File: config.mk
export PLATFORM = ihp-sg13g2
export DESIGN_NAME = prbs7_lock_monitor
export DESIGN_NICKNAME = d
export VERILOG_FILES = /design/src/rtl/prbs7_lock_monitor.sv
export SDC_FILE = /design/constraint.sdc
export NUM_CORES = 1
export LEC_CHECK = 0
export ABC_AREA = 1
export BUFFER_PORTS_ARGS = -buffer_cell sg13g2_buf_2
export CORE_ASPECT_RATIO = 0.7
export CORE_MARGIN = 20
export CORE_UTILIZATION = 36
export CTS_CLUSTER_DIAMETER = 30
export DETAILED_ROUTE_END_ITERATION = 8
export PLACE_DENSITY = 0.56
export SETUP_SLACK_MARGIN = 0.4
export SKIP_LAST_GASP = 1
export SLEW_MARGIN = 20
export SYNTH_ARGS = -nofsm -noshare
export SYNTH_HDL_FRONTEND = slang
export SYNTH_SLANG_ARGS = --single-unit
File: constraint.sdc
create_clock -name clk -period 4.1 [get_ports clk]
set_clock_uncertainty 0.05 [all_clocks]
set_input_delay 0.41 -clock clk [delete_from_list [all_inputs] [get_ports clk]]
set_output_delay 0.41 -clock clk [all_outputs]
set_load 0.01 [all_outputs]
File: src/rtl/prbs7_lock_monitor.sv
// PRBS7 lock monitor: declares lock after a run of good checker words, drops it
// after a run of bad words, and counts (saturating) error words seen while locked.
`timescale 1ns/1ps
module prbs7_lock_monitor #(
    parameter int LOCK_COUNT   = 31,
    parameter int UNLOCK_COUNT = 4,
    parameter int ERRCNT_WIDTH = 16
) (
    input  logic                    clk,
    input  logic                    reset,
    // enable acts as a per-word valid with no back-pressure: error is only
    // meaningful, and state only moves, on cycles where enable is high.
    input  logic                    enable,
    input  logic                    error,
    input  logic                    clear_count,
    output logic                    locked,
    output logic                    lock_lost,
    output logic [ERRCNT_WIDTH-1:0] err_count,
    output logic                    err_count_sat,
    output logic                    dbg_state
);

    typedef enum logic {
        SEARCH = 1'b0,
        LOCKED = 1'b1
    } state_t;

    localparam logic [7:0]              LOCK_LIM   = LOCK_COUNT[7:0];
    localparam logic [7:0]              UNLOCK_LIM = UNLOCK_COUNT[7:0];
    localparam logic [ERRCNT_WIDTH-1:0] CNT_MAX    = '1;
    localparam logic [ERRCNT_WIDTH-1:0] CNT_ONE    = ERRCNT_WIDTH'(1);

    state_t                  state, state_nxt;
    logic [7:0]              good_run, good_nxt;
    logic [7:0]              bad_run, bad_nxt;
    logic                    lost_nxt;
    logic [ERRCNT_WIDTH-1:0] cnt_nxt;
    logic                    sat_nxt;

    assign dbg_state = state;

    always_comb begin
        state_nxt = state;
        good_nxt  = good_run;
        bad_nxt   = bad_run;
        lost_nxt  = 1'b0;
        cnt_nxt   = err_count;
        sat_nxt   = err_count_sat;
        if (enable) begin
            case (state)
                SEARCH: begin
                    if (error) begin
                        good_nxt = 8'd0;
                    end else if (good_run + 8'd1 == LOCK_LIM) begin
                        state_nxt = LOCKED;
                        good_nxt  = 8'd0;
                    end else begin
                        good_nxt = good_run + 8'd1;
                    end
                end
                LOCKED: begin
                    if (error) begin
                        if (err_count != CNT_MAX) begin
                            cnt_nxt = err_count + CNT_ONE;
                        end
                        sat_nxt = err_count_sat | (cnt_nxt == CNT_MAX);
                        if (bad_run + 8'd1 == UNLOCK_LIM) begin
                            state_nxt = SEARCH;
                            bad_nxt   = 8'd0;
                            lost_nxt  = 1'b1;
                        end else begin
                            bad_nxt = bad_run + 8'd1;
                        end
                    end else begin
                        bad_nxt = 8'd0;
                    end
                end
                default: state_nxt = SEARCH;
            endcase
        end
        // A clear in the same cycle as an increment leaves the counter at zero.
        if (clear_count) begin
            cnt_nxt = '0;
            sat_nxt = 1'b0;
        end
    end

    always_ff @(posedge clk) begin
        if (reset) begin
            state         <= SEARCH;
            good_run      <= 8'd0;
            bad_run       <= 8'd0;
            locked        <= 1'b0;
            lock_lost     <= 1'b0;
            err_count     <= '0;
            err_count_sat <= 1'b0;
        end else begin
            state         <= state_nxt;
            good_run      <= good_nxt;
            bad_run       <= bad_nxt;
            locked        <= (state_nxt == LOCKED);
            lock_lost     <= lost_nxt;
            err_count     <= cnt_nxt;
            err_count_sat <= sat_nxt;
        end
    end

endmodule

# [After elaboration in Yosys (flattened, before gate mapping)]
# Index checks and enable logic that the tools add are counted.
# W data, S select, Z words.
[totals] inputBits=5 out_inout_bits=20 register_bits=35
[classes] n_eq_ne=4 add_sub_neg=3 mux=14 bitwise_logic=4 reduce_logical=5
[op_table] operator="$mux W16" n=4
[op_table] operator="$mux W8" n=4
[op_table] operator="$add A16 B1 Y16 const B" n=1
[op_table] operator="$add A8 B1 Y8 const B" n=2
[op_table] operator="$eq A16 B16 Y1 const B" n=1
[op_table] operator="$ne A16 B16 Y1 const B" n=1
[op_table] operator="$eq A8 B3 Y1 const B" n=1
[op_table] operator="$eq A8 B5 Y1 const B" n=1
[op_table] operator="$mux W1" n=5
[op_table] operator="$reduce_and A2 Y1" n=2
[op_table] operator="$reduce_or A4 Y1" n=1
[op_table] operator="$not A1 Y1" n=3
[op_table] operator="$reduce_and A3 Y1" n=1
[op_table] operator="$pmux W1 S2" n=1
[op_table] operator="$reduce_or A2 Y1" n=1
[op_table] operator="$or A1 B1 Y1" n=1

# [Depth between registers and ports, before layout]
# Gate-level depths: netlist (run 1).
[depth] depth_word=7 depth_mapped=14

# [Least setup slack after synthesis (run 1)]
# No wires, ideal clock.
[synth_path] path_type="register -> register" from="register err_count[0]" to="register err_count_sat" arrival_time_ns=1.481 setup_ns=0.122 synth_period_minus_slack_ns=1.654 path_stages_with_launch=13 t_required_ns=3.928 path_slack_ns=2.446 path_cell_list="dfrbpq_1 -> nand2_2 -> nor3_2 -> nand4_1 -> nor3_2 -> nand3_1 -> nor3_2 -> nand3_1 -> o21ai_1 -> nand2_1 -> nor2_2 -> nand2_2 -> a21oi_2"
[synth_via] elab_chain_cells=7 elab_cells_between_ends=8
[synth_lines] item="start: declaration" line_no="18" text="output logic [ERRCNT_WIDTH-1:0] err_count,"
[synth_lines] item="start signal: assignment" line_no="103" text="err_count <= cnt_nxt;"
[synth_lines] item="$add A16 B1 Y16 or $ne A16 B16 Y1 (tied branches)" line_no="64, 63"
[synth_lines] item="$mux W16 *" line_no="63" text="if (err_count != CNT_MAX) begin"
[synth_lines] item="$mux W16 *" line_no="62" text="if (error) begin"
[synth_lines] item="$mux W16 *" line_no="50" text="case (state)"
[synth_lines] item="$mux W16 *" line_no="49" text="if (enable) begin"
[synth_lines] item="$eq A16 B16 Y1 *" line_no="66" text="sat_nxt = err_count_sat | (cnt_nxt == CNT_MAX);"
[synth_lines] item="$or A1 B1 Y1 *" line_no="66"
[synth_lines] item="end signal: assignment" line_no="104" text="err_count_sat <= sat_nxt;"
[synth_lines] item="end: declaration" line_no="19" text="output logic err_count_sat,"
# Mark *: on every way between the ends. The rest lies on a longest branch, timed or not. The select of a mux whose other input is x is not followed.
# A chain may end at the register's enable or synchronous reset.

# [Worst setup path after layout (run 1)]
# Same ends and word-level chain as after synthesis.

==> results of run 1 <==
[cell type report]
class                           count  area, µm²
Fill cell                         632       5250
Sequential cell                    35       1710
Multi-Input combinational cell    177       1650
Timing Repair Buffer               32        276
Tie cell                           35        254
Inverter                           41        225
Clock buffer                        9        131
Clock inverter                      5       27.2
[synthesized netlist by cell type (all sizes together)]
cell type	n
tiehi	1
nor2	28
nor3	17
nor2b	10
o21ai	24
nand2b	3
a21oi	28
a221oi	3
xnor2	10
buf	7
nand4	6
a22oi	2
inv	41
nand2	36
dfrbpq	35
nand3	10
[sequential cells by signal, summed over array words and instances (netlist names)]
register       count
err_count         16
bad_run            8
good_run           8
dbg_state          1
err_count_sat      1
lock_lost          1
[power by group]
group | switching (W) | internal [W]
sequential | 0.000000643 | 0.000462
combinational | 0.0000103 | 0.00000265
clock | 0.0000845 | 0.0000840
total | 0.0000954 | 0.000549
[kinds of logic (layout without fill, tap and decap cells)]
kind of cell / after synthesis / after routing
xor+xnor: 10 / 10
compound gates: 57 / 57
simple gates: 110 / 110
other cells: 1 / 35
buf+inv: 48 / 87
flops: 35 / 35
[through the flow]
step                std cells  hold slack [ps]  worst slack [ps]  cell area, µm²  utilization
finish                    334              243              1960            4270        0.449
global route              334              259              1720            4270        0.449
CTS                       334              245              1970            4270        0.449
detailed placement        320              234              1990            4120        0.432
global placement          320              237              2130            4120        0.432
floorplan                 295              220              2450            3890            -
[routing by layer]
metal,part of all wire,wire [µm]
Metal3,0.52,3290
Metal4,0.0031,20
Metal5,0,0
Metal2,0.48,3070
[worst max-delay path: cells and delay by family (launching register included)]
kind | cells | cell delay [ps]
compound gates | 1 | 50
flops | 1 | 270
buf+inv | 1 | 200
simple gates | 11 | 1450
[final timing paths]
path / end / start / slack (ps)
setup reg to reg: err_count_sat / err_count[0] / 1960
hold reg to reg: good_run[6] / good_run[6] / 240
hold / removal: good_run[6] / good_run[6] / 240
setup / recovery: err_count_sat / err_count[0] / 1960
==> flow_summary.ini, run 1 <==
[cts]
tritoncts = done
cts.clk_slew.worst_paths_ps = 40
htree_levels = 3
cts_buffer_depth = 2
ctsResizeCount = 0
cts_setup_buffers = 0
clk-insertion-delay-late_ps = 230
cts_buffers = 9
cts.sinks = 35
root_buffer = buf_4
hold_buffers = 0

[detailed_routing]
finalWirelength_um = 6380
routed-via-count = 1776
drc = 0
antenna_left = 0
dr.pass1.iters = 4
drt_iter0_drc = 72
viasPerCell = 5.32
wl_per_cell_um = 19.1

[worst_setup_path]
criticalPathCategory = reg -> reg
cp.arrival_ps = 2190
cp_max_fo = 7
crit_chain = nand3_1 -> nor3_2 -> nand4_1 -> nor3_2 -> nand4_1 -> nor3_2 -> buf_1 -> nor2_1 -> nor2_1 -> nand2_1 -> nor2_2 -> nand2_2 -> a21oi_2
cp_slowest_stage_delay_ps = 270
crit_path_start_kind = flop
slowest_stage = dfrbpq_1
required_ps = 4160
cp_common_cell = nor3_2
worst_r2r_path_depth = 13
end_kind = flop

[layout]
syn_to_final_growth_pct = 17.3
final_common_cell = inv_1
antenna_cells = 0
final_cell_mix = inv_1 (45), dfrbpq_1 (35), tiehi (35)
fin_nets = 336
layout-drive-gt1-share = 0.141

[synthesis]
syn-cell-area_um2 = 3650
ys_top_cells_by_area = dfrbpq_1 (47%), nand2_1 (6.6%), a21oi_1 (6.5%), inv_1 (6.0%), o21ai_1 (6.0%)
synthCells = 261
synthXorXnorAreaFrac = 0.0398
synth_comb_area_leader = simple AND/OR/NAND/NOR gates
yosysUniqueCellTypes = 21
yosysSeqAreaShare = 0.470
synthMuxAreaShare = 0
synth_compound_area_frac = 0.150
syn_area_per_cell_um2 = 14.0
yosys.area_share.simple = 0.262
yosys_warnings = 1
yosysTopAreaCellShare = 0.470
ys_seq_elements = 35
synth_top_cell_by_area = dfrbpq_1

[floorplan]
row_count = 21
die_h_um = 124
core_um2 = 9530
start_util = 0.383
tap_cells = 0
die_x_um = 160
boundaryPins = 25
die-area_um2 = 19900

[global_routing]
antenna_found_initial = 0
grt-ovfl-total = 0
metal3_usage = 0.0862
metal4_usage = 0
grt_usage = 0.0467
grt_pass1_wl_um = 10600
busiest_layer = Metal2
grt_util_metal2 = 0.102
grt_pass1_vias = 1925
grt_max_degree = 9

[power_and_ir_drop]
leakage_nw = 331
power_w = 0.000644
ir_worst_vdd_mv = 1.87
p_per_area_nw_per_um2 = 151

[sta]
slew_headroom = 0.852
final_hold_viol_count = 0
min_period_over_period = 0.522
min_period_ps = 2140
setup_tns_ps = 0
drv_fanout = 0
rsz0062_at_grt = no
fmax_mhz = 468
drv_slew = 0
tightest_slew_ps = 370
report.final.setup_viol = 0

[run_status]
status = complete, no violations

[placement]
dp_hpwl_um = 4990
portBuffers = 24
gp_congestion = 0.479

[min_path]
worst_hold_path_type = reg -> reg
whs_path_depth = 2

[job]
drv_cap = 0
(Power assumes the default switching activity.)
==> inputs of run 2 (changes only) <==
Settings changed: PLACE_DENSITY 0.56 to 0.58.
Clock period 4.1 ns to 1.7 ns, I/O delays scaled along.
==> run 2 against run 1 <==
Effect of this change:
- the flow now finishes with violations (negative setup slack)
- maximum frequency is 24% higher
- non-clock buffer count is 55 higher
- critical path type unchanged
- utilization increased by 6.2 points
- final area is 14% higher
- via count increased by 13%
- critical endpoint unchanged
- hold slack got worse by 110 ps
- register-to-register slack worse by 2000 ps
- combinational power is 150% higher
- sequential power grew 140%
- die area unchanged
==> flow_summary.ini, run 2 (synthesized netlist as in run 1, its figures left out) <==
[run_status]
status = finished, violations left
violations = negative setup slack

[floorplan]
die_x_um = 160
tap_cells = 0
row_count = 21
core_um2 = 9530
die_h_um = 124
boundaryPins = 25
die-area_um2 = 19900
start_util = 0.383

[layout]
fin_cells = 389
regMostFlops = err_count
fin_nets = 391
antenna_cells = 0
largest_register_ffs = 16
top_regs = err_count: 16 flops, bad_run: 8 flops, good_run: 8 flops
layout-drive-gt1-share = 0.239
syn_to_final_growth_pct = 33.4
final_cell_mix = buf_1 (51), inv_1 (40), tiehi (35)
final_common_cell = buf_1

[cts]
cts_buffers = 9
cts.clk_slew.worst_paths_ps = 40
cts_buffer_depth = 2
clk-insertion-delay-late_ps = 230
root_buffer = buf_4
htree_levels = 3
tritoncts = done
cts.sinks = 35

[global_routing]
grt_max_degree = 9
grt_usage = 0.0524
grt-ovfl-total = 0
antenna_found_initial = 0
grt_pass1_vias = 2033
grt_pass1_wl_um = 11800

[detailed_routing]
drt_iter0_drc = 103
drc = 0
finalWirelength_um = 7450
wl_per_cell_um = 19.1
routed-via-count = 2001
dr.pass1.iters = 4
viasPerCell = 5.14
antenna_left = 0

[sta]
rsz0062_at_grt = yes
worst_slack_ps = -23.1
final_hold_viol_count = 0
drv_fanout = 0
report.final.setup_viol = 1
fmax_mhz = 580
slew_headroom = 0.845
tightest_slew_ps = 389
min_period_over_period = 1.01
min_period_ps = 1720
drv_slew = 0

[worst_setup_path]
crit_path_start_kind = flop
criticalPathCategory = reg -> reg
required_ps = 1760
end_kind = flop
cp.arrival_ps = 1780
cp_max_fo = 2

[placement]
dp_hpwl_um = 5370
gp_congestion = 0.478
portBuffers = 24
dp.cells = 335
pre_cts_ws_ps = -117

[power_and_ir_drop]
ir_worst_vdd_mv = 2.54
leakage_nw = 303
p_per_area_nw_per_um2 = 319

[job]
drv_cap = 0

[min_path]
worst_hold_path_type = in -> reg
run 2: path summary, 6_finish.rpt:
kind | to | depth (start not counted) | slack, ps | startpoint
worst min-delay path | lock_lost | 4 | 140 | reset
worst min register to register | good_run[6] | 2 | 250 | good_run[6]
worst max register to register | err_count_sat | 16 | -20 | err_count[1]
worst max-delay path | err_count_sat | 16 | -20 | err_count[1]
run 2: report_power, final:
| part | internal (W) | total [W] | switching [W] |
|---|---|---|---|
| clock | 0.000202 | 0.000404 | 0.000202 |
| sequential | 0.00111 | 0.00112 | 0.00000171 |
| combinational | 0.00000657 | 0.0000324 | 0.0000258 |
| total | 0.00132 | 0.00155 | 0.000229 |
run 2: cell type report:
type                            count  area [µm²]
Multi-Input combinational cell    177        1740
Timing Repair Buffer               87         755
Clock inverter                      5        27.2
Sequential cell                    35        1730
Fill cell                         594        4660
Inverter                           41         234
Tie cell                           35         254
Clock buffer                        9         131
run 2: critical path, stage by stage (launching register included):
cell and delay (ps):
dfrbpq_2 200, buf_8 80, nand2_2 60, nor3_2 90, nand4_1 180, nor3_2 150
buf_1 90, buf_1 60, buf_1 70, buf_1 70, buf_1 70, xnor2_1 70
o21ai_1 100, nand2_1 80, nor2_2 60, nand2_2 60, a21oi_2 50
run 2: stage by stage:
stage / area (µm²) / setup TNS [ps] / total power [W] / utilization / hold WS, ps
CTS: 4720 / -14.2 / 0.00157 / 0.495 / 125
global route: 4860 / -648 / 0.00161 / 0.511 / 128
global placement: 4250 / -112 / 0.00116 / 0.446 / 236
detailed placement: 4250 / -117 / 0.00116 / 0.446 / 237
floorplan: 3910 / 0 / 0.00115 / - / 220
finish: 4860 / -23.1 / 0.00155 / 0.511 / 136
run 2: per-layer routing:
metal	track usage	part of all wire	routed length, µm
Metal2	0.118	0.51	3790
Metal3	0.0944	0.47	3480
Metal4	0	0.023	174
Metal5	0	0	0
run 2: what timing repair did:
action,in CTS,in global routing
endpoints found under the setup margin,21,26
pin swaps,15,16
setup buffers,30,10
hold buffers,0,0
resized for setup,23,16
